[src/rtl/ham_seq_ctrl.sv]
// ham_seq_ctrl: multi-cycle Hamming-weight sequencer.
// Computes the weight (count of ones, or of zeros when in_op=1) of a WIDTH-bit
// operand by pushing it through a single SLICE-bit popcount, one slice per
// cycle, into an accumulator. An optional early exit stops as soon as every
// unprocessed bit is zero.
//
// Ports:
//   clk        system clock, rising edge
//   rst        asynchronous, active-high reset
//   in_valid   operand request valid
//   in_ready   controller can accept an operand (IDLE only)
//   in_data    operand, WIDTH bits
//   in_op      0 = count ones, 1 = count zeros (sampled on the accept edge)
//   out_valid  result valid (DONE)
//   out_ready  consumer accepts the result
//   out_data   weight, zero-extended to WIDTH bits; holds until next result
//   busy       high whenever the sequencer is not IDLE
module ham_seq_ctrl #(
  parameter int WIDTH      = 32,
  parameter int SLICE      = 8,
  parameter int EARLY_EXIT = 1
) (
  input  logic             clk,
  input  logic             rst,
  input  logic             in_valid,
  output logic             in_ready,
  input  logic [WIDTH-1:0] in_data,
  input  logic             in_op,
  output logic             out_valid,
  input  logic             out_ready,
  output logic [WIDTH-1:0] out_data,
  output logic             busy
);

  localparam int NSLICE = WIDTH / SLICE;
  localparam int ACC_W  = $clog2(WIDTH) + 1;
  localparam int CNT_W  = (NSLICE > 1) ? $clog2(NSLICE) : 1;

  typedef enum logic [1:0] {
    IDLE = 2'd0,
    RUN  = 2'd1,
    DONE = 2'd2
  } state_t;

  state_t             state, state_next;
  logic [WIDTH-1:0]   shreg, shreg_next;
  logic [ACC_W-1:0]   acc, acc_next;
  logic [CNT_W-1:0]   cnt, cnt_next;
  logic [WIDTH-1:0]   result, result_next;
  logic [ACC_W-1:0]   slice_sum;
  logic [ACC_W-1:0]   acc_sum;
  logic               last_slice;

  // Popcount of one slice; the accumulator width always covers SLICE.
  function automatic logic [ACC_W-1:0] slice_pop(input logic [SLICE-1:0] s);
    logic [ACC_W-1:0] sum;
    sum = '0;
    for (int i = 0; i < SLICE; i++) begin
      sum = sum + {{(ACC_W-1){1'b0}}, s[i]};
    end
    return sum;
  endfunction

  assign slice_sum = slice_pop(shreg[SLICE-1:0]);
  assign acc_sum   = acc + slice_sum;

  // The slice being consumed now is the last one either by count, or because
  // nothing but zeros remains above it (early exit).
  assign last_slice = (cnt == CNT_W'(NSLICE - 1)) ||
                      ((EARLY_EXIT != 0) && ((shreg >> SLICE) == '0));

  // State and datapath registers.
  always_ff @(posedge clk or posedge rst) begin
    if (rst) begin
      state  <= IDLE;
      shreg  <= '0;
      acc    <= '0;
      cnt    <= '0;
      result <= '0;
    end else begin
      state  <= state_next;
      shreg  <= shreg_next;
      acc    <= acc_next;
      cnt    <= cnt_next;
      result <= result_next;
    end
  end

  // Next-state and datapath update.
  always_comb begin
    state_next  = state;
    shreg_next  = shreg;
    acc_next    = acc;
    cnt_next    = cnt;
    result_next = result;
    case (state)
      IDLE: begin
        // in_ready is high throughout IDLE, so in_valid alone is the accept.
        if (in_valid) begin
          shreg_next = in_op ? ~in_data : in_data;
          acc_next   = '0;
          cnt_next   = '0;
          state_next = RUN;
        end else begin
          state_next = IDLE;
        end
      end
      RUN: begin
        acc_next   = acc_sum;
        shreg_next = shreg >> SLICE;
        cnt_next   = cnt + CNT_W'(1);
        if (last_slice) begin
          // Final sum includes the slice consumed on this edge.
          result_next = {{(WIDTH-ACC_W){1'b0}}, acc_sum};
          state_next  = DONE;
        end else begin
          state_next = RUN;
        end
      end
      DONE: begin
        if (out_ready) begin
          state_next = IDLE;
        end else begin
          state_next = DONE;
        end
      end
      default: begin
        state_next = IDLE;
      end
    endcase
  end

  assign in_ready  = (state == IDLE);
  assign out_valid = (state == DONE);
  assign busy      = (state != IDLE);
  assign out_data  = result;

endmodule

[config.mk]
export PLATFORM = ihp-sg13g2
export DESIGN_NAME = ham_seq_ctrl
export DESIGN_NICKNAME = d
export VERILOG_FILES = /design/src/rtl/ham_seq_ctrl.sv
export SDC_FILE = /design/constraint.sdc
export NUM_CORES = 1
export LEC_CHECK = 0
export BUFFER_PORTS_ARGS = -buffer_cell sg13g2_buf_2
export CORE_AREA = 18 18 119 122
export DETAILED_ROUTE_END_ITERATION = 10
export DIE_AREA = 0 0 137 140
export HOLD_SLACK_MARGIN = 0.08
export PLACE_DENSITY_LB_ADDON = 0.08
export SLEW_MARGIN = 10
export SYNTH_ARGS = -nofsm -noshare
export SYNTH_HDL_FRONTEND = slang
export SYNTH_SLANG_ARGS = --single-unit
[constraint.sdc]
create_clock -name clk -period 2.5 [get_ports clk]
set_clock_uncertainty 0.1 [all_clocks]
set_input_delay 0.25 -clock clk [delete_from_list [all_inputs] [get_ports clk]]
set_output_delay 0.25 -clock clk [all_outputs]
set_load 0.01 [all_outputs]
* Word level (Yosys, flattened, before mapping) *
Index checks and enable logic that the tools add are counted.

storage, ports and cells
  register bits after elaboration = 48
  bits of input ports = 37
  output and inout port bits = 35
  word-level logic and storage cells = 37

cells by class
  add/subtract/negate cells = 9
  eq/ne operators = 4
  multiplexer cells = 11
  bitwise operators = 1
  reductions and logical operators = 7

operators with widths
  kind                                                                   count
  32-bit 2-to-1 mux                                                      2
  32-bit case mux with 2 select lines                                    1
  32-bit zero test                                                       1
  32-bit NOT                                                             1
  6-bit by 1-bit adder with 6-bit output                                 2
  6-bit case mux with 2 select lines                                     1
  5-bit by 1-bit adder with 6-bit output                                 1
  6-bit adder                                                            1
  2-bit 2-to-1 mux                                                       3
  6-bit 2-to-1 mux                                                       1
  2-bit case mux with 3 select lines                                     1
  4-bit by 1-bit adder with 5-bit output                                 1
  3-bit by 1-bit adder with 4-bit output                                 1
  2-bit equality test, second input constant                             2
  2-bit case mux with 2 select lines                                     1
  2-bit AND reduction                                                    2
  2-bit nonzero test                                                     2
  2-bit by 1-bit adder with 3-bit output                                 1
  1-bit by 1-bit adder with 2-bit output                                 1
  2-bit by 1-bit adder with 2-bit output, second input constant          1
  2-bit by 1-bit equality test with 1-bit output, second input constant  1
  2-bit zero test                                                        1
  2-bit inequality test, second input constant                           1
  1-bit logical OR                                                       1
  1-bit 2-to-1 mux                                                       1

* Logic depth before layout (Yosys ltp) *
Gate-level depths: netlist of run 1.

  depth after elaboration = 9
  mapped depth = 11
  depth with buffers taken out = 9

* Worst setup path after synthesis of run 1 *
No wires, ideal clock.

  path type = register -> register
  from = register shreg[1]
  to = register result[5] (netlist: out_data[5])
  library setup time = 0.119 ns
  arrival time = 1.619 ns
  required time = 2.281 ns
  setup slack = 0.662 ns
  stages on the path, launching flop included = 11
  buffers on the path = 1
  period minus slack after synthesis = 1.838 ns
  cells stage by stage = dfrbpq_1 -> or2_1 -> a221oi_1 -> nand2b_1 -> and3_1 -> o21ai_1 -> a221oi_1 -> a21oi_2 -> buf_4 -> or4_1 -> nand3_1

on the way
  word-level cells in the longest chain between the ends = 8

ends and longest elaborated chain
  element                                               line  text
  start: declaration                                    46    logic [WIDTH-1:0] shreg, shreg_next;
  start signal: assignment                              82    shreg <= shreg_next;
  1-bit by 1-bit adder with 2-bit output                59    sum = sum + {{(ACC_W-1){1'b0}}, s[i]};
  2-bit by 1-bit adder with 3-bit output                59
  3-bit by 1-bit adder with 4-bit output                59
  4-bit by 1-bit adder with 5-bit output                59
  5-bit by 1-bit adder with 6-bit output                59
  6-bit by 1-bit adder with 6-bit output (2 in series)  59
  6-bit adder                                           65    assign acc_sum = acc + slice_sum;
  end signal: assignment                                85    result <= result_next;
  end: declaration                                      49    logic [WIDTH-1:0] result, result_next;

Every way passes these cells.
A chain may end at the register's enable or synchronous reset.

* Final worst setup path of run 1 *
  from = register shreg[0]
  to = register result[5] (netlist: out_data[5])

Same word-level chain as after synthesis.

==> flow_metrics.tcl, run 1 <==
set metrics [dict create \
    synth_cells 387 \
    hold_depth 3 \
    cts_resized 0 \
    drv_fanout 0 \
    fin_tns_setup_ns 0 \
    min_from "out_ready" \
    cp_data_required_time_ns 2.51 \
    gp_congestion 0.524 \
    grt_pass1_wl_mm 15.9 \
    finalCritPeriodShare 0.889 \
    routed_wl_mm 9.84 \
    p_per_area_nw_per_um2 580 \
    cp_slowest_cell "a221oi_1" \
    holdPathEnd "state[1]" \
    fin_util 0.602 \
    arrival_ns 2.23 \
    cts_buffer_depth 2 \
    drc 0 \
    min_period_ns 2.22 \
    ys_warn_count 1 \
    holdWs_ns 0.107 \
    finalHoldViolations 0 \
    clock-root-buffer "buf_4" \
    grt_max_degree 9 \
    antenna_found_initial 0 \
    grt_setup_unrepaired "false" \
    crit_fanout 7 \
    synth_area_leaders "dfrbpq_1, xnor2_1, o21ai_1" \
    metal2Wirelength_mm 5.35 \
    dieArea_um2 19200 \
    cp_top_family "compound AO/OA/AOI/OAI gates" \
    synth_seq_cells 48 \
    core_area_um2 10200 \
    finalSetupViolations 0 \
    fmax_mhz 450 \
    worst-slew-pin-transition_ns 0.407 \
    status "completed" \
    place_hpwl_mm 7.97 \
    nets 490 \
    r2r-start "shreg[0]" \
    yosys.area.top_type "dfrbpq_1" \
    syn_area_um2 5580 \
    grt_pass1_vias 2676 \
    synthToLayoutAreaGrowth_pct 10.5 \
    grt-ovfl-total 0 \
    maxCapViolCount 0 \
    postCtsSetupRepairBufs 0 \
    routedWlPerCell_um 21.8 \
    synth_area_per_cell_um2 14.4 \
    cts_tree "built" \
    grt_use_total 0.0717 \
    metal3_length_mm 4.27 \
    die_h_um 140 \
    dominantRegCellSynth "dfrbpq_1" \
    num_rows 27 \
    worst-path-buf-inv 2 \
    start_kind "flip-flop" \
    dr_wl_metal4_um 214 \
    antenna_cells 0 \
    path_cells "buf_1 -> and2_1 -> a221oi_1 -> nand2b_1 -> and3_1 -> o21ai_1 -> a221oi_1 -> a21oi_2 -> buf_1 -> or4_1 -> nand3_1" \
    ys_types 30 \
    drtPass1Iterations 4 \
    ios 72 \
    r2r-end "out_data[5]" \
    cp-startpoint "shreg[0]" \
    final_layout_size_suffix_gt1_frac 0.126 \
    ir_drop_v 0.00571 \
    htreeDepth 3 \
    rr_worst_depth 11 \
    cts.sinks 48 \
    antenna_left 0 \
    vias 2591 \
    max_stage_delay_ns 0.36 \
    hold_path.class "input pin to flip-flop" \
    fillers 581 \
    slew_headroom 0.837 \
    start_util 0.545 \
    end_kind "flip-flop" \
    port-buffer-count 45 \
    synth-seq-area-share 0.422 \
    hold_buffers 0 \
    clk_pin_slew_ns 0.05 \
    well_tap_count 0 \
    clk_latency_ns 0.23 \
    p_leak_nw 278 \
    drt-vias-per-instance 5.75 \
    worst-r2r-setup-slack_ns 0.28 \
    netlist.area_leader.share 0.422 \
    cts_inserted_buffers 9 \
    critical_path_class "flip-flop to flip-flop" \
    die_x_um 137 \
    slew_violations 0 \
    drt_iter0_markers 164 \
]
[metal layers]
layer,up-vias,global-route usage,share of wire
Metal4,3,0.00124,0.022
Metal3,40,0.109,0.43
Metal1,1415,-,-
Metal5,-,0,0.0013
Metal2,1133,0.187,0.54
[worst max path at each step]
stage,to,slack (ns),cells past startpoint
after floorplan,out_data[5],0.66,10
after global placement,out_data[4],0.42,11
after detailed placement,out_data[4],0.30,11
after CTS,out_data[4],0.28,11
after global routing,out_data[5],0.11,11
final,out_data[5],0.28,11
[synth_stat cells, types with 7 or more instances]
cell type / number
nor2b_1: 8
or4_1: 7
xor2_1: 10
nor2_1: 38
xnor2_1: 33
a22oi_1: 16
nand3_1: 9
dfrbpq_1: 48
nand2_1: 39
buf_1: 42
o21ai_1: 42
a21oi_1: 22
inv_1: 26
a21o_1: 8
[cell type report]
type,instances,area (µm²),area share
tie,26,189,0.0306
sequential,48,2350,0.381
multi-input combinational,267,2730,0.442
inverter,26,142,0.0230
clock buffer,9,131,0.0212
timing repair buffer,75,628,0.102
[cells in the final DEF (no fill, tap or decap)]
cell type | Yosys | layout
nor3_1 | 1 | 1
xor2_1 | 10 | 10
tielo | 1 | 26
or3_1 | 1 | 1
nand2b_1 | 3 | 3
xnor2_1 | 33 | 33
mux2_1 | 6 | 6
and4_1 | 1 | 1
a221oi_1 | 3 | 3
nand4_1 | 2 | 2
or2_1 | 3 | 3
nand3_1 | 9 | 9
a21o_1 | 8 | 8
buf_2 | 1 | 46
and2_1 | 5 | 5
nor2b_1 | 8 | 8
nand2_1 | 39 | 39
inv_1 | 26 | 26
a21oi_1 | 22 | 22
buf_4 | 1 | 9
a22oi_1 | 16 | 16
nor4_1 | 6 | 6
a21oi_2 | 2 | 2
or4_1 | 7 | 7
and3_1 | 2 | 2
dfrbpq_1 | 48 | 48
nor2_1 | 38 | 38
o21ai_1 | 42 | 42
buf_1 | 42 | 29
[worst reg2reg max path, delay by kind of cell, from the launching register on]
kind,cells,stage delay (ns)
compound gates,4,0.85
simple gates,5,0.68
buf+inv,2,0.29
flops,1,0.19
[cells by family after synthesis]
| kind of cell | Yosys count | share of synthesized area |
|---|---|---|
| AOI/OAI and AO/OA | 93 | 0.166 |
| xor gates and xnor gates | 43 | 0.112 |
| buffers and inverters | 71 | 0.0885 |
| DFF | 48 | 0.422 |
| muxes | 6 | 0.0195 |
| other | 1 | 0.00130 |
| and+or+nand+nor | 125 | 0.191 |
[power breakdown]
group	total, mW	switching (mW)	internal [mW]
clock network	0.292	0.159	0.132
logic	1.56	0.894	0.668
registers	1.72	0.194	1.52
total	3.57	1.25	2.33
[through the flow]
step	total power, mW	setup WS [ns]	std cells	instance area [µm²]
CTS	3.59	0.281	451	6170
global placement	3.26	0.421	442	6030
detailed placement	3.30	0.297	442	6030
global route	3.83	0.108	451	6170
floorplan	2.92	0.662	412	5760
finish	3.57	0.277	451	6170
[registers in the layout, summed over array words and instances (netlist names)]
signal / count
acc: 6
cnt: 2
out_data: 6
shreg: 32
state: 2
(Power assumes the default switching activity.)
==> run 2, diff against run 1 <==
--- a/config.mk
+++ b/config.mk
@@ -6,9 +6,11 @@
 export NUM_CORES = 1
 export LEC_CHECK = 0
 export BUFFER_PORTS_ARGS = -buffer_cell sg13g2_buf_2
-export CORE_AREA = 18 18 119 122
+export CELL_PAD_IN_SITES_DETAIL_PLACEMENT = 0
+export CELL_PAD_IN_SITES_GLOBAL_PLACEMENT = 2
+export CORE_AREA = 18 18 146 149
 export DETAILED_ROUTE_END_ITERATION = 10
-export DIE_AREA = 0 0 137 140
+export DIE_AREA = 0 0 164 167
 export HOLD_SLACK_MARGIN = 0.08
 export PLACE_DENSITY_LB_ADDON = 0.08
 export SLEW_MARGIN = 10
==> run 2 against run 1 <==
Cell count grew 0.44%. Sequential share of layout area shrank 0.078 points. Sequential cell count is the same. Global-route usage shrank 1.6 points. Die area grew 43%. Largest power group unchanged.
==> flow_metrics.tcl, run 2 (same netlist as run 1, synthesis figures left out) <==
set metrics [dict create \
    rr_worst_depth 11 \
    metal2Wirelength_mm 6.09 \
    dp_slack_ns 0.459 \
    synthToLayoutAreaGrowth_pct 10.8 \
    drv_fanout 0 \
    fmax_mhz 488 \
    min_from "out_ready" \
    final_cell_mix "dfrbpq_1, buf_2, o21ai_1" \
    vias 2576 \
    cts.sinks 48 \
    place_hpwl_mm 8.65 \
    fin_ws_ns 0.451 \
    clk_latency_ns 0.23 \
    num_rows 34 \
    cts_tree "built" \
    slew_headroom 0.822 \
    cp_data_required_time_ns 2.52 \
    end_kind "flip-flop" \
    die_h_um 167 \
    hold_buffers 0 \
    routedWlPerCell_um 23.7 \
    grt_pass1_wl_mm 17.4 \
    clock-root-buffer "buf_4" \
    p_total_mw 3.60 \
    r2r-end "out_data[4]" \
    antenna_cells 0 \
    ir_drop_v 0.00685 \
    well_tap_count 0 \
    drc 0 \
    layout.cells.non_filler 453 \
    holdPathEnd "state[1]" \
    cts_buffer_depth 2 \
    dieArea_um2 27400 \
    start_util 0.340 \
    dr_wl_metal4_um 25 \
    worst-slew-pin-transition_ns 0.445 \
    core_area_um2 16400 \
    start_kind "flip-flop" \
    gp_congestion 0.496 \
    p_comb_frac 0.438 \
    regMostFlops "shreg" \
    grt_pass1_vias 2776 \
    drtPass1Iterations 4 \
    antenna_found_initial 0 \
    worst-r2r-setup-slack_ns 0.45 \
    dpl.cell_count 444 \
    metal3_length_mm 4.60 \
    grt_max_degree 9 \
    fin_tns_setup_ns 0 \
    largest_register_ff_count 32 \
    hold_depth 3 \
    drt_iter0_markers 93 \
    nets 492 \
    grt_setup_unrepaired "false" \
    antenna_left 0 \
    ios 72 \
    postLayoutCellArea_um2 6180 \
    die_x_um 164 \
    finalCritPeriodShare 0.820 \
    crit_fanout 7 \
    status "completed" \
    port-buffer-count 45 \
    grt-ovfl-total 0 \
    final_common_cell "dfrbpq_1" \
    cts_resized 0 \
    arrival_ns 2.06 \
    min_period_ns 2.05 \
    postCtsSetupRepairBufs 0 \
    grt_use_total 0.0555 \
    critical_path_class "flip-flop to flip-flop" \
    clk_pin_slew_ns 0.05 \
    p_int_mw 2.33 \
    p_leak_nw 656 \
    maxCapViolCount 0 \
    r2r-start "shreg[0]" \
    p_per_area_nw_per_um2 583 \
    finalSetupViolations 0 \
    hold_path.class "input pin to flip-flop" \
    slew_violations 0 \
    cts_inserted_buffers 9 \
    pwr-share-clk 0.083 \
    switchingPower_mw 1.27 \
    dpl_cell_area_um2 6050 \
    finalHoldViolations 0 \
    routed_wl_mm 10.7 \
    drt-vias-per-instance 5.69 \
    swShare 0.352 \
    htreeDepth 3 \
    seq_power_share 0.479 \
    final_layout_size_suffix_gt1_frac 0.124 \
]
==> run 2: changes by cell type in the layout (fill, tap and decap cells not counted), sizes merged <==
cell,before,now
buf,84,86
==> run 2: area by class of cell <==
cell class,instances,area (µm²)
flip-flops and latches,48,2350
clock buffers,9,131
repair buffers,77,640
multi-input cells,267,2730
tie cells,26,189
fillers,1095,10200
inverters,26,142
==> run 2: critical path, stage by stage (launching register included) <==
cell	delay [ns]
dfrbpq_1	0.21
buf_1	0.12
and2_1	0.09
a221oi_1	0.23
nand2b_1	0.16
and3_1	0.16
o21ai_1	0.07
a221oi_1	0.22
a21oi_2	0.18
buf_1	0.15
or4_1	0.20
nand3_1	0.05
==> run 2: how the worst max path moves through the flow <==
stage / slack (ns) / from / endpoint / depth (start not counted)
2_1_floorplan: 0.66 / shreg[1] / out_data[5] / 10
3_3_place_gp: 0.51 / shreg[0] / out_data[4] / 11
3_5_place_dp: 0.46 / shreg[0] / out_data[4] / 11
4_1_cts: 0.45 / shreg[0] / out_data[4] / 11
5_1_grt: 0.27 / shreg[0] / out_data[2] / 11
6_report: 0.45 / shreg[0] / out_data[4] / 11
==> run 2: power by group through the flow <==
stage	clock network, mW	logic (mW)	registers, mW
detailed placement	0	1.58	1.74
global route	0.343	1.80	1.76
floorplan	0	1.24	1.68
CTS	0.313	1.59	1.73
finish	0.300	1.58	1.72
global placement	0	1.57	1.75
==> run 2: metal layers <==
layer	vias to the layer above	track usage	share of wire
Metal2	1143	0.141	0.57
Metal3	10	0.0866	0.43
Metal5	-	0	0
Metal1	1423	-	-
Metal4	0	0	0.0023
==> run 2: through the flow <==
step	utilization	hold slack, ns
floorplan	-	0.173
global route	0.376	0.102
global placement	0.369	0.174
detailed placement	0.369	0.189
CTS	0.376	0.101
finish	0.376	0.113
==> run 3, diff against run 2 <==
--- a/config.mk
+++ b/config.mk
@@ -8,9 +8,9 @@
 export BUFFER_PORTS_ARGS = -buffer_cell sg13g2_buf_2
 export CELL_PAD_IN_SITES_DETAIL_PLACEMENT = 0
 export CELL_PAD_IN_SITES_GLOBAL_PLACEMENT = 2
-export CORE_AREA = 18 18 146 149
+export CORE_AREA = 18 18 152 155
 export DETAILED_ROUTE_END_ITERATION = 10
-export DIE_AREA = 0 0 164 167
+export DIE_AREA = 0 0 170 173
 export HOLD_SLACK_MARGIN = 0.08
 export PLACE_DENSITY_LB_ADDON = 0.08
 export SLEW_MARGIN = 10
==> constraint.sdc (replaced) <==
create_clock -name clk -period 1.7 [get_ports clk]
set_clock_uncertainty 0.1 [all_clocks]
set_input_delay 0.17 -clock clk [delete_from_list [all_inputs] [get_ports clk]]
set_output_delay 0.17 -clock clk [all_outputs]
set_load 0.01 [all_outputs]
==> run 3 against run 2 <==
The flow now finishes with violations (setup timing). Power is 58% higher. Global-route usage is 0.18 points lower. Sequential share of layout area is 3.0 points lower. Utilization fell by 0.63 points. Die area increased by 7.4%. First-iteration DRC count is 46% lower. Largest power group is now combinational cells.
==> flow_metrics.tcl, run 3 (same netlist as run 1, synthesis figures left out) <==
set metrics [dict create \
    violations "setup timing" \
    routedWlPerCell_um 22.3 \
    r2r-end "acc[5]" \
    htreeDepth 3 \
    metal3_length_mm 4.84 \
    grt_use_total 0.0538 \
    dp_slack_ns -0.0931 \
    hold_path.class "input pin to flip-flop" \
    min_from "in_data[31]" \
    cts.sinks 48 \
    finalSetupViolations 8 \
    pwr-share-clk 0.087 \
    well_tap_count 0 \
    num_rows 36 \
    seq_power_share 0.443 \
    antenna_found_initial 0 \
    drc 0 \
    grt_setup_unrepaired "true" \
    final_common_cell "buf_1" \
    cts_inserted_buffers 9 \
    grt_pass1_wl_mm 18.3 \
    holdPathEnd "shreg[31]" \
    grt_pass1_vias 2913 \
    gp_congestion 0.481 \
    r2r-start "shreg[3]" \
    synthToLayoutAreaGrowth_pct 20.5 \
    port-buffer-count 45 \
    status "complete, but fails checks" \
    fmax_mhz 564 \
    finalCritPeriodShare 1.04 \
    grt_max_degree 9 \
    final_cell_mix "buf_1, buf_2, dfrbpq_1" \
    start_kind "flip-flop" \
    drt_iter0_markers 50 \
    regArea_um2 2360 \
    cp_data_required_time_ns 1.72 \
    swShare 0.342 \
    slew_violations 0 \
    nets 539 \
    final_layout_size_suffix_gt1_frac 0.150 \
    clock-root-buffer "buf_4" \
    fin_util 0.370 \
    worst-slew-pin-transition_ns 0.372 \
    grt-ovfl-total 0 \
    drtPass1Iterations 4 \
    critical_path_class "flip-flop to flip-flop" \
    core_area_um2 18200 \
    drv_fanout 0 \
    fin_tns_setup_ns -0.493 \
    fillers 1234 \
    p_int_mw 3.74 \
    dr_wl_metal4_um 109 \
    cts_tree "built" \
    die_h_um 173 \
    vias 2730 \
    switchingPower_mw 1.94 \
    ios 72 \
    die_x_um 170 \
    p_total_mw 5.68 \
    fin_ws_ns -0.0739 \
    dieArea_um2 29400 \
    hold_depth 4 \
    p_leak_nw 733 \
    routed_wl_mm 11.3 \
    antenna_left 0 \
    ir_drop_v 0.00897 \
    antenna_cells 0 \
    arrival_ns 1.79 \
    p_per_area_nw_per_um2 845 \
    start_util 0.307 \
    p_comb_frac 0.470 \
    layout.cells.non_filler 507 \
    clk_latency_ns 0.23 \
    slew_headroom 0.852 \
    end_kind "flip-flop" \
    dpl.cell_count 480 \
    cts_buffer_depth 2 \
    place_hpwl_mm 9.22 \
    multiInputGateArea_um2 2730 \
    largest_register_ff_count 32 \
    worst-r2r-setup-slack_ns -0.07 \
    crit_fanout 6 \
    maxCapViolCount 0 \
    metal2Wirelength_mm 6.36 \
    regMostFlops "shreg" \
    rr_worst_depth 12 \
    clk_pin_slew_ns 0.05 \
    drt-vias-per-instance 5.38 \
    min_period_ns 1.77 \
    finalHoldViolations 0 \
]
## run 3: changes by cell type in the layout (fill, tap and decap cells not counted), sizes merged
cell	change
buf	+46
dlygate4sd3	+8
## run 3: layout make-up
cell class / instances / area share
multi-input cells: 267 / 0.406
flip-flops and latches: 48 / 0.351
repair buffers: 124 / 0.167
tie cells: 26 / 0.0281
clock buffers: 16 / 0.0270
inverters: 26 / 0.0211
## run 3: worst max-delay path: stages, from the launching register on
cell,delay [ns]
dfrbpq_2,0.20
or2_1,0.12
a221oi_1,0.15
buf_1,0.12
o21ai_1,0.07
mux2_1,0.13
and4_1,0.09
a221oi_1,0.14
buf_2,0.15
a21oi_2,0.07
buf_4,0.10
or4_1,0.18
nand3_1,0.04
## run 3: worst max path at each step
stage / end / start / cells after the start / slack (ns)
after floorplan: out_data[5] / shreg[3] / 10 / -0.14
after global placement: acc[5] / shreg[3] / 12 / -0.07
after detailed placement: out_data[5] / shreg[0] / 11 / -0.09
after CTS: acc[5] / shreg[3] / 12 / -0.08
after global routing: out_data[4] / shreg[5] / 12 / -0.19
final: acc[5] / shreg[3] / 12 / -0.07
## run 3: per-layer routing
layer | share of wire | vias to the layer above | track usage
Metal5 | 0 | - | 0
Metal4 | 0.0096 | 0 | 0
Metal3 | 0.43 | 18 | 0.0847
Metal2 | 0.56 | 1189 | 0.135
Metal1 | - | 1523 | -
## run 3: through the flow
step	cell area, µm²	hold WS, ns
6_report	6720	0.117
5_1_grt	6720	0.102
4_1_cts	6690	0.102
3_5_place_dp	6360	0.178
3_3_place_gp	6360	0.173
2_1_floorplan	5770	0.173
## run 3: timing repair
action,in CTS,in global routing
pin swaps,5,0
setup endpoints to repair,10,10
setup buffers,1,2
hold buffers,8,0
endpoints found under the hold margin,8,0
gates resized for setup,4,2
## run 3: power by group through the flow
stage	clock network (mW)	registers [mW]	logic, mW
after floorplan	0	2.47	1.84
after global placement	0	2.54	2.62
after detailed placement	0	2.55	2.62
after CTS	0.519	2.53	2.68
after global routing	0.562	2.58	3.04
final	0.496	2.52	2.67
